## src/rtl/ps2_host_tx.sv

```systemverilog
// ps2_host_tx -- PS/2 host-to-device transmitter.
//
// Sends one command byte to a PS/2 device over the shared open-drain lines.
// The host inhibits the bus, issues the request-to-send (start bit with the
// clock held low), releases the clock and then follows the device clock:
// each bit is placed on the line right after a device falling edge, so the
// device samples stable data on its rising edge. The device acknowledge is
// sampled on the 11th falling edge.
//
// Ports:
//   clk, clrn            system clock, synchronous active-high reset
//   ps2_clk, ps2_data    raw PS/2 pin levels (asynchronous)
//   ps2_clk_oe           1 pulls the clock line low
//   ps2_data_oe          1 pulls the data line low
//   send_data/valid      byte to transmit and its request
//   send_ready           idle, a byte will be accepted
//   busy, rx_inhibit     a frame is in progress (receiver must ignore line)
//   done, ack_ok         frame finished; ack_ok = device acknowledged
//   err_timeout          frame aborted by the watchdog
//
// Build option: define PS2_TX_TIMEOUT_EN to build the frame watchdog.
// Without it err_timeout is tied to 0 and a silent device holds the block
// until reset.

module ps2_host_tx #(
   parameter int INHIBIT_CYCLES = 5000,
   parameter int START_CYCLES   = 50,
   parameter int TIMEOUT_CYCLES = 1000000
) (
   input  logic       clk,
   input  logic       clrn,
   input  logic       ps2_clk,
   input  logic       ps2_data,
   output logic       ps2_clk_oe,
   output logic       ps2_data_oe,
   input  logic [7:0] send_data,
   input  logic       send_valid,
   output logic       send_ready,
   output logic       busy,
   output logic       rx_inhibit,
   output logic       done,
   output logic       ack_ok,
   output logic       err_timeout
);

   // One counter times the inhibit and start phases and, once the clock is
   // released, serves as the frame watchdog.
   localparam int MAXC = (INHIBIT_CYCLES > START_CYCLES)
                         ? ((INHIBIT_CYCLES > TIMEOUT_CYCLES) ? INHIBIT_CYCLES : TIMEOUT_CYCLES)
                         : ((START_CYCLES > TIMEOUT_CYCLES) ? START_CYCLES : TIMEOUT_CYCLES);
   localparam int CW = $clog2(MAXC + 1);
   localparam logic [CW-1:0] INH_LAST = CW'(INHIBIT_CYCLES - 1);
   localparam logic [CW-1:0] ST_LAST  = CW'(START_CYCLES - 1);

   typedef enum logic [2:0] {
      S_IDLE, S_INHIBIT, S_START, S_SHIFT, S_ACK, S_WAIT_IDLE, S_FINISH
   } state_t;

   state_t        state, state_nxt;
   logic [CW-1:0] cnt;
   logic [3:0]    bitcnt;
   logic [7:0]    shreg;
   logic          parity;
   logic          data_drv;
   logic          ack_r;
   logic          clk_s1, clk_s2, clk_s3;
   logic          dat_s1, dat_s2;
   logic          fall;
   logic          accept;
   logic          timeout;
`ifdef PS2_TX_TIMEOUT_EN
   logic          to_r;
`endif

   assign fall = clk_s3 & ~clk_s2;

   // State register
   always_ff @(posedge clk) begin
      if (clrn) state <= S_IDLE;
      else      state <= state_nxt;
   end

   // Next state and outputs
   always_comb begin
      state_nxt = state;
      accept    = 1'b0;
      timeout   = 1'b0;
`ifdef PS2_TX_TIMEOUT_EN
      timeout = ((state == S_SHIFT) || (state == S_ACK) || (state == S_WAIT_IDLE))
                && (cnt == CW'(TIMEOUT_CYCLES - 1));
`endif
      case (state)
         S_IDLE:      if (send_valid) begin
                         accept    = 1'b1;
                         state_nxt = S_INHIBIT;
                      end
         S_INHIBIT:   if (cnt == INH_LAST) state_nxt = S_START;
         S_START:     if (cnt == ST_LAST) state_nxt = S_SHIFT;
         S_SHIFT:     if (fall && (bitcnt == 4'd9)) state_nxt = S_ACK;
         S_ACK:       if (fall) state_nxt = S_WAIT_IDLE;
         S_WAIT_IDLE: if (clk_s2 && dat_s2) state_nxt = S_FINISH;
         S_FINISH:    state_nxt = S_IDLE;
         default:     state_nxt = S_IDLE;
      endcase
      // The watchdog overrides any edge seen in the same cycle.
      if (timeout) state_nxt = S_FINISH;

      send_ready  = (state == S_IDLE);
      busy        = (state != S_IDLE);
      rx_inhibit  = busy;
      ps2_clk_oe  = (state == S_INHIBIT) || (state == S_START);
      ps2_data_oe = (state == S_START) || ((state == S_SHIFT) && data_drv);
      ack_ok      = ack_r;
`ifdef PS2_TX_TIMEOUT_EN
      done        = (state == S_FINISH) && !to_r;
      err_timeout = (state == S_FINISH) && to_r;
`else
      done        = (state == S_FINISH);
      err_timeout = 1'b0;
`endif
   end

   // Synchronizers, counters and shift datapath
   always_ff @(posedge clk) begin
      if (clrn) begin
         clk_s1   <= 1'b1;
         clk_s2   <= 1'b1;
         clk_s3   <= 1'b1;
         dat_s1   <= 1'b1;
         dat_s2   <= 1'b1;
         cnt      <= '0;
         bitcnt   <= '0;
         shreg    <= '0;
         parity   <= 1'b0;
         data_drv <= 1'b0;
         ack_r    <= 1'b0;
`ifdef PS2_TX_TIMEOUT_EN
         to_r     <= 1'b0;
`endif
      end else begin
         clk_s1 <= ps2_clk;
         clk_s2 <= clk_s1;
         clk_s3 <= clk_s2;
         dat_s1 <= ps2_data;
         dat_s2 <= dat_s1;

         case (state)
            S_IDLE: begin
               cnt <= '0;
               if (accept) begin
                  shreg  <= send_data;
                  parity <= ~^send_data;
                  ack_r  <= 1'b0;
`ifdef PS2_TX_TIMEOUT_EN
                  to_r   <= 1'b0;
`endif
               end
            end
            S_INHIBIT: cnt <= (state_nxt != state) ? '0 : cnt + 1'b1;
            S_START: begin
               if (state_nxt != state) begin
                  cnt      <= '0;
                  bitcnt   <= '0;
                  data_drv <= 1'b1;   // keep the start bit on the line until edge 1
               end else begin
                  cnt <= cnt + 1'b1;
               end
            end
            S_SHIFT, S_ACK, S_WAIT_IDLE: begin
`ifdef PS2_TX_TIMEOUT_EN
               cnt <= cnt + 1'b1;
`endif
               if (timeout) begin
                  data_drv <= 1'b0;
                  ack_r    <= 1'b0;
`ifdef PS2_TX_TIMEOUT_EN
                  to_r     <= 1'b1;
`endif
               end else if (fall && (state == S_SHIFT)) begin
                  bitcnt <= bitcnt + 1'b1;
                  if (bitcnt < 4'd8)       data_drv <= ~shreg[bitcnt[2:0]];
                  else if (bitcnt == 4'd8) data_drv <= ~parity;
                  else                     data_drv <= 1'b0;
               end else if (fall && (state == S_ACK)) begin
                  ack_r <= ~dat_s2;
               end
            end
            default: ;
         endcase
      end
   end

endmodule

```

## config.mk

```make
export PLATFORM = asap7
export DESIGN_NAME = ps2_host_tx
export DESIGN_NICKNAME = d
export VERILOG_FILES = /design/src/rtl/ps2_host_tx.sv
export SDC_FILE = /design/constraint.sdc
export NUM_CORES = 1
export LEC_CHECK = 0
export CAP_MARGIN = 5
export CORE_AREA = 1 1 10.9 11.1
export CORNER = WC
export DETAILED_ROUTE_END_ITERATION = 10
export DIE_AREA = 0 0 11.9 12.1
export DONT_BUFFER_PORTS = 1
export GPL_TIMING_DRIVEN = 0
export MAX_ROUTING_LAYER = M5
export SYNTH_ARGS = -nofsm -noshare
export SYNTH_HDL_FRONTEND = slang
export SYNTH_SLANG_ARGS = --single-unit
```

## constraint.sdc

```tcl
# times in ps, capacitances in fF
create_clock -name clk -period 490 [get_ports clk]
set_input_delay 98 -clock clk [delete_from_list [all_inputs] [get_ports clk]]
set_output_delay 98 -clock clk [all_outputs]
set_load 5 [all_outputs]
```

# After elaboration in Yosys (flattened, before gate mapping)
# Index checks and enable logic that the tools add are counted.
dict set report totals {
  regBits 43
  inputBits 13
  output_inout_bits 8
  elab_cells 80
}
dict set report classes {
  addsub 2
  n_lt_le_gt_ge 2
  eq_ne 16
  mux 25
  bitwise_logic 5
  n_reduce_logical 18
}
# cell n
set op_table {}
lappend op_table {{one-hot mux 20 bit (2 select lines)} 1}
lappend op_table {{adder 20 x 1 -> 20 bit (second input constant)} 1}
lappend op_table {{== test 20 x 13 -> 1 bit (second input constant)} 1}
lappend op_table {{== test 20 x 6 -> 1 bit (second input constant)} 1}
lappend op_table {{2-to-1 mux 20 bit} 1}
lappend op_table {{2-to-1 mux 3 bit} 6}
lappend op_table {{one-hot mux 3 bit (6 select lines)} 1}
lappend op_table {{2-to-1 mux 1 bit} 10}
lappend op_table {{== test 3 bit (second input constant)} 3}
lappend op_table {{== test 4 bit (second input constant)} 2}
lappend op_table {{2-to-1 mux 4 bit} 2}
lappend op_table {{one-hot mux 4 bit (2 select lines)} 1}
lappend op_table {{XNOR reduction 8 bit} 1}
lappend op_table {{== test 3 x 2 -> 1 bit (second input constant)} 2}
lappend op_table {{!= test 2 bit (second input constant)} 3}
lappend op_table {{nonzero test 2 bit} 3}
lappend op_table {{logical AND 1 bit} 5}
lappend op_table {{adder 4 x 1 -> 4 bit (second input constant)} 1}
lappend op_table {{< comparator 3 x 4 -> 1 bit (second input constant)} 1}
lappend op_table {{< comparator 4 bit (second input constant)} 1}
lappend op_table {{!= test 2 x 1 -> 1 bit (second input constant)} 2}
lappend op_table {{NOT 1 bit} 4}
lappend op_table {{one-hot mux 1 bit (2 select lines)} 2}
lappend op_table {{AND reduction 4 bit} 1}
lappend op_table {{11 further kinds} 12}

# Longest topological paths before layout
# Gate-level depths: netlist (run 1).
dict set report logic_depth {
  depth_word 8
  depth_mapped 10
  ltp_nobuf 7
}

# Least setup slack after synthesis (run 1)
# Ideal clock, no wire load.
dict set report synth_timing {
  kind {reg-to-reg}
  start {reg state[2]}
  end {reg cnt[19]}
  setup_time_ps 28.3
  arrival_ps 500.6
  required_ps 461.7
  setup_slack_ps -38.9
  path_stages_with_launch 9
  path_buffers 1
  synth_period_minus_slack_ps 528.9
  path_cell_list {DFFHQNx1 > BUFx6f > OAI21x1 > OR3x1 > OR3x2 > OR4x1 > OR3x1 > XOR2x2 > OA21x2}
}
dict set report synth_between {
  elab_chain_len 5
  word_cells_on_any_way 18
  classes_between {eq/ne: 6; mux: 9; reduce/logical: 3}
}
# element line
set synth_rtl {}
lappend synth_rtl {{start: declaration} 59} ;# state_t state, state_nxt;
lappend synth_rtl {{start signal: assignment} 80} ;# else state <= state_nxt;
lappend synth_rtl {{== test 3 bit (tied with other cells)} 92} ;# case (state)
lappend synth_rtl {{one-hot mux 3 bit (6 select lines)} 92}
lappend synth_rtl {{!= test 3 bit} {159, 161}}
lappend synth_rtl {{2-to-1 mux 20 bit} {159, 161}}
lappend synth_rtl {{one-hot mux 20 bit (2 select lines)} 147} ;# case (state)
lappend synth_rtl {{end signal: assignment} 159} ;# S_INHIBIT: cnt <= (state_nxt != state) ? '0 : cnt + 1'b1;
lappend synth_rtl {{end signal: assignment} 166} ;# cnt <= cnt + 1'b1;
lappend synth_rtl {{end: declaration} 60} ;# logic [CW-1:0] cnt;
# Several ways; a longest one is shown, not always the timed one.
# A chain may end at the register's enable or synchronous reset.

# Final worst setup path (run 1)
dict set report layout_timing {
  start {reg cnt[1]}
  end {reg cnt[14]}
}
dict set report layout_between {
  elab_chain_len 6
  word_cells_on_any_way 9
  classes_between {add/sub: 1; eq/ne: 3; mux: 5}
}
# element line
set layout_rtl {}
lappend layout_rtl {{== test 20 x 6 -> 1 bit or == test 20 x 13 -> 1 bit (tied branches)} {98, 97}}
lappend layout_rtl {{2-to-1 mux 3 bit, on equally long branches} {98, 97}}
lappend layout_rtl {{one-hot mux 3 bit (6 select lines)} 92}
lappend layout_rtl {{!= test 3 bit} {159, 161}}
lappend layout_rtl {{2-to-1 mux 20 bit (*)} {159, 161}}
lappend layout_rtl {{one-hot mux 20 bit (2 select lines) (*)} 147}
# Mark *: on every way between the ends. The rest lies on a longest branch, timed or not.

==> impl_metrics.tcl, run 1 <==
set metrics [dict create \
    fin_ws_ps -10.59 \
    skew_ps 10.86 \
    hold_path.class "in -> reg" \
    ys_types 28 \
    cts.sinks 43 \
    seqPwrFrac_pct 50.9 \
    setup_violations 13 \
    power.density_nw_per_um2 4176 \
    antenna_cells 0 \
    rr_worst_depth 8 \
    via_per_inst 6.400 \
    ant_nets 0 \
    crit_arrival_ps 579 \
    dp.cells 346 \
    syn_area_um2 35.24 \
    drive_gt1_share_pct 50.00 \
    vias 2432 \
    numPortBuffers 0 \
    coreArea_um2 98.18 \
    p_clk_share_pct 35.4 \
    initial_core_util_pct 35.89 \
    rows 37 \
    syn2layout_area_growth_pct 14.27 \
    wl_per_cell_um 1.682 \
    cts_tree "done" \
    drc 0 \
    cts_max_path_buffers 2 \
    fillers 500 \
    synth_fa_ha_area_share_pct 0 \
    ff_latch_area_um2 12.54 \
    ir_worst_vdd_mv 1.880 \
    grt_pass1_vias 2247 \
    cp_max_fo 5 \
    totalWireLength_um 639 \
    tightestPinTransition_ps 106.2 \
    cp-end-kind "flip-flop" \
    slew_violations 0 \
    cts-root-buf "BUFx2" \
    dp_hpwl_um 423.8 \
    ys_warn_count 1 \
    holdCritStartpoint "ps2_clk" \
    rrSetupSlack_ps -11 \
    async_flop_share_pct 0 \
    start_kind "flip-flop" \
    holdPathStages 1 \
    die_w_um 11.90 \
    yosys_register_bits 43 \
    reg2reg_to "cnt[14]" \
    first_iter_violations 35 \
    hold_viol_final 0 \
    place_area_um2 37.47 \
    grt_max_degree 14 \
    synth-xor-area-share_pct 8.647 \
    period_share_pct 102.2 \
    synthCells 272 \
    synth_comb_area_leader "compound AO/OA/AOI/OAI gates" \
    firstDrtPassIters 2 \
    period_needed_ps 500.6 \
    multi_input_area_um2 18.41 \
    cts_buffers 5 \
    path_class "reg -> reg" \
    final_cell_area_um2 40.27 \
    p_sw_share_pct 22.72 \
    tns_ps -51.30 \
    worstSkewPairLatency_ps 83 \
    synth_nets 285 \
    required_ps 569 \
    globalRouteOverflowTotal 0 \
    violations "negative setup slack" \
    ios 21 \
    dieArea_um2 144.0 \
    gp_congestion 0.5658 \
    gr-usage-all-layers_pct 7.240 \
    avgSynthCellArea_um2 0.1296 \
    p_int_mw 0.1294 \
    leakagePower_nw 563.6 \
    synth_top_flop_cell "DFFHQNx1" \
    htreeDepth 2 \
    cap_violations 0 \
    netlist.area_leader.share_pct 35.58 \
    synth_most_common_cell "DFFHQNx1" \
    power_frac_comb_pct 13.7 \
    rsz0062_at_grt "true" \
    rr_startpoint "cnt[1]" \
    synth_commonest_cells "DFFHQNx1 (43), OA211x2 (27), BUFx2 (26)" \
    switchingPower_mw 0.03821 \
    max_freq_mhz 1998 \
    synth-compound-area-share_pct 21.72 \
    synth_top_area_cell "DFFHQNx1" \
    fp.dieH_um 12.10 \
    yosysSeqAreaShare_pct 35.58 \
    final_nets 318 \
    grt_pass1_wl_um 1027 \
    relSlewSlack_pct 66.82 \
    status "finished with violations" \
    yosys.area_share.simple_pct 21.68 \
    hold_end "clk_s1" \
    clk_pin_slew_ps 63 \
    layout.cells.non_filler 380 \
    final_util_pct 41.02 \
    ys_top_cells_by_area "DFFHQNx1 (36%), OA211x2 (8.9%), BUFx2 (5.4%), XOR2x2 (5.0%), OA21x2 (4.6%)" \
]
## per-stage QoR
stage                     hold WS, ps  power, mW  worst slack, ps
after global routing            3.835     0.1725           -19.13
after CTS                       10.29     0.1681           -8.662
final                           13.59     0.1682           -10.59
after detailed placement        69.87     0.1095           -66.15
after floorplan                 67.36     0.1077           -38.88
after global placement          69.27     0.1095           -63.09
## cell families (layout without fill, tap and decap cells)
logic type / after synthesis / count (layout)
other: 1 / 1
buffers and inverters: 57 / 91
AND/OR/NAND/NOR: 83 / 83
AO/OA/AOI/OAI: 69 / 69
flip-flops: 43 / 43
XOR/XNOR: 19 / 19
## layout by cell type (no fill, tap or decap), drive strengths merged, types with 9 or more instances in the layout
| cell | synthesis | routed |
|---|---|---|
| AND2 | 9 | 9 |
| AND3 | 12 | 12 |
| AO21 | 10 | 10 |
| BUF | 37 | 71 |
| DFFHQN | 43 | 43 |
| INV | 20 | 20 |
| NAND2 | 18 | 18 |
| OA21 | 16 | 16 |
| OA211 | 27 | 27 |
| OAI21 | 11 | 11 |
| OR3 | 14 | 14 |
| XOR2 | 11 | 11 |
## critical path: stages, from the launching register on
cell and delay (ps):
DFFHQNx1 97, OR3x1 64, OR3x1 49, OA21x2 37, OR4x1 66, AND2x2 37, OA211x2 60, BUFx6f 36
OA211x2 48
## registers in the layout, summed over array words and instances, names as in the netlist
name	flops
ack_ok	1
bitcnt	4
clk_s1	1
clk_s2	1
clk_s3	1
cnt	20
dat_s1	1
dat_s2	1
data_drv	1
parity	1
shreg	8
state	3
## how the worst max path moves through the flow
stage,cells after the start,slack [ps],to,from
2_1_floorplan,8,-39,cnt[19],state[2]
3_3_place_gp,8,-63,cnt[19],state[2]
3_5_place_dp,8,-66,cnt[19],state[2]
4_1_cts,8,-9,cnt[14],cnt[8]
5_1_grt,8,-19,cnt[16],cnt[1]
6_report,8,-11,cnt[14],cnt[1]
## layout make-up
type / count / area share, %
buffer: 29 / 6.191
multi-input combinational: 171 / 45.73
tap: 74 / 5.358
timing repair buffer: 34 / 6.481
sequential: 43 / 31.14
tie: 1 / 0.1086
inverter: 20 / 2.317
clock buffer: 8 / 2.679
## power groups by stage
stage	clock network (mW)	logic, mW	registers, mW
2_1_floorplan	0	0.0187	0.0889
3_3_place_gp	0	0.0203	0.0892
3_5_place_dp	0	0.0203	0.0892
4_1_cts	0.0603	0.0222	0.0857
5_1_grt	0.0624	0.0243	0.0859
6_report	0.0595	0.0231	0.0856
## routing by layer
| layer | GRT usage, % | vias up | wire length (µm) |
|---|---|---|---|
| M7 | - | - | 0 |
| M4 | 1.964 | 17 | 36 |
| M3 | 11.29 | 94 | 323 |
| M2 | 12.32 | 1335 | 264 |
| M1 | - | 986 | - |
| M6 | - | 0 | 0 |
| M5 | 1.478 | 0 | 16 |
## repair_timing
item / 4_1_cts / 5_1_grt
cloned: 1 / 0
hold buffers: 1 / 0
setup buffers: 24 / 8
setup endpoints to repair: 31 / 21
hold endpoints to repair: 1 / 0
pin swaps: 12 / 7
resized for setup: 9 / 7
No activity file was read; power rests on OpenSTA's default activity.
==> inputs of run 2 (changes only) <==
--- a/config.mk
+++ b/config.mk
@@ -6,10 +6,10 @@
 export NUM_CORES = 1
 export LEC_CHECK = 0
 export CAP_MARGIN = 5
-export CORE_AREA = 1 1 10.9 11.1
+export CORE_AREA = 1 1 11.2 11.4
 export CORNER = WC
 export DETAILED_ROUTE_END_ITERATION = 10
-export DIE_AREA = 0 0 11.9 12.1
+export DIE_AREA = 0 0 12.2 12.4
 export DONT_BUFFER_PORTS = 1
 export GPL_TIMING_DRIVEN = 0
 export MAX_ROUTING_LAYER = M5
==> run 2 against run 1 <==
The run still ends with negative setup slack unresolved. Highest routed layer unchanged. Via count down 2.0%. Largest cell class unchanged. First-iteration DRC count grew 130%. Count of clock-buffer cells in the layout unchanged. Register-to-register slack worse by 6 ps.
==> impl_metrics.tcl, run 2 (same netlist as run 1, synthesis figures left out) <==
set metrics [dict create \
    status "finished with violations" \
    violations "negative setup slack" \
    p_sw_share_pct 23.08 \
    switchingPower_mw 0.03806 \
    syn2layout_area_growth_pct 12.74 \
    path_class "reg -> reg" \
    antenna_cells 0 \
    max_freq_mhz 1972 \
    power_frac_comb_pct 13.5 \
    ant_nets 0 \
    cts_tree "done" \
    skew_ps 9.572 \
    grt_max_degree 14 \
    period_needed_ps 507.0 \
    crit_arrival_ps 570 \
    post-place-ws_ps -69.87 \
    place_area_um2 37.53 \
    holdPathStages 1 \
    rsz0062_at_grt "true" \
    coreArea_um2 104.2 \
    first_iter_violations 79 \
    ios 21 \
    final_nets 311 \
    p_clk_share_pct 34.6 \
    grt_pass1_vias 2238 \
    p_total_mw 0.1649 \
    firstDrtPassIters 2 \
    p_int_mw 0.1263 \
    reg_top3 "cnt (20), shreg (8), bitcnt (4)" \
    leakagePower_nw 553.8 \
    initial_core_util_pct 33.83 \
    seqPwrFrac_pct 51.8 \
    wl_m4_um 41 \
    dieArea_um2 151.3 \
    required_ps 553 \
    htreeDepth 2 \
    whs_ps 13.25 \
    gr-usage-all-layers_pct 6.779 \
    drc 0 \
    fp.dieH_um 12.40 \
    slew_violations 0 \
    final_cell_area_um2 39.73 \
    rows 38 \
    holdCritStartpoint "ps2_data" \
    fillers 503 \
    rr_startpoint "cnt[2]" \
    final_util_pct 38.14 \
    cp_max_fo 6 \
    wl_m3_um 306 \
    relSlewSlack_pct 65.23 \
    start_kind "flip-flop" \
    die_w_um 12.20 \
    via_per_inst 6.357 \
    cts.sinks 43 \
    cts_buffers 5 \
    setup_violations 14 \
    fin_ws_ps -17.00 \
    totalWireLength_um 629 \
    cts-root-buf "BUFx2" \
    gp_congestion 0.5511 \
    tightestPinTransition_ps 111.3 \
    globalRouteOverflowTotal 0 \
    hold_path.class "in -> reg" \
    hold_viol_final 0 \
    drive_gt1_share_pct 47.83 \
    clk_pin_slew_ps 65 \
    largest_register "cnt" \
    power.density_nw_per_um2 4151 \
    rr_worst_depth 7 \
    ir_worst_vdd_mv 2.112 \
    cts_max_path_buffers 2 \
    numPortBuffers 0 \
    grt_pass1_wl_um 1017 \
    drt-m2-wl_um 257 \
    largest_reg_flops 20 \
    dp_hpwl_um 436.8 \
    vias 2384 \
    worstSkewPairLatency_ps 85 \
    wl_per_cell_um 1.677 \
    rrSetupSlack_ps -17 \
    final_common_cell "BUFx2" \
    mostFrequentLayoutCells "BUFx2 (51), DFFHQNx1 (43), OA211x2 (27), INVx1 (18), NAND2x1 (18)" \
    reg2reg_to "cnt[19]" \
    cap_violations 0 \
    hold_end "dat_s1" \
    cp-end-kind "flip-flop" \
    period_share_pct 103.5 \
]
run 2: what timing repair did:
| item | CTS | global route |
|---|---|---|
| hold buffers | 1 | 0 |
| gates resized for setup | 11 | 5 |
| endpoints found under the hold margin | 1 | 0 |
| setup endpoints to repair | 31 | 21 |
| pin swaps | 14 | 8 |
| gates cloned | 2 | 0 |
| setup buffers | 24 | 1 |
run 2: worst max-delay path by stage:
stage / start / to / slack (ps)
after CTS: cnt[2] / cnt[19] / -18
after detailed placement: state[2] / cnt[19] / -70
after global routing: cnt[2] / cnt[19] / -35
after global placement: state[2] / cnt[19] / -65
after floorplan: state[2] / cnt[19] / -39
final: cnt[2] / cnt[19] / -17
run 2: cell type report:
type	count	area, µm²	area share, %
multi-input combinational	171	18.34	46.17
tie	1	0.04374	0.1101
timing repair buffer	28	2.289	5.761
tap	76	2.216	5.578
buffer	28	2.347	5.908
sequential	43	12.54	31.56
inverter	20	0.9185	2.312
clock buffer	8	1.035	2.606
run 2: per-layer routing:
layer  track usage (%)  part of all wire, %  vias to the layer above
M1                   -                    -                      972
M5               1.660                  3.8                        0
M4               1.789                  6.5                       27
M3               10.59                   49                      111
M7                   -                    0                        -
M2               11.31                   41                     1274
M6                   -                    0                        0
run 2: worst max-delay path, stage by stage (launching register included):
cell and delay [ps]:
DFFHQNx1 97, OR3x1 65, OR3x1 55, OR3x2 65
OR4x1 67, OR3x1 52, XOR2x2 51, OA21x2 30
run 2: power by group through the flow:
stage	clock, mW	sequential [mW]	combinational (mW)
after floorplan	0	0.0889	0.0187
after global placement	0	0.0892	0.0203
after detailed placement	0	0.0891	0.0203
after CTS	0.0582	0.0855	0.0221
after global routing	0.0603	0.0857	0.0233
final	0.0571	0.0855	0.0223
run 2: metrics by stage:
step | TNS (ps) | instances
after global routing | -293.1 | 375
after floorplan | -345.1 | 272
final | -112.2 | 375
after detailed placement | -801.5 | 348
after CTS | -146.5 | 374
after global placement | -789.7 | 348
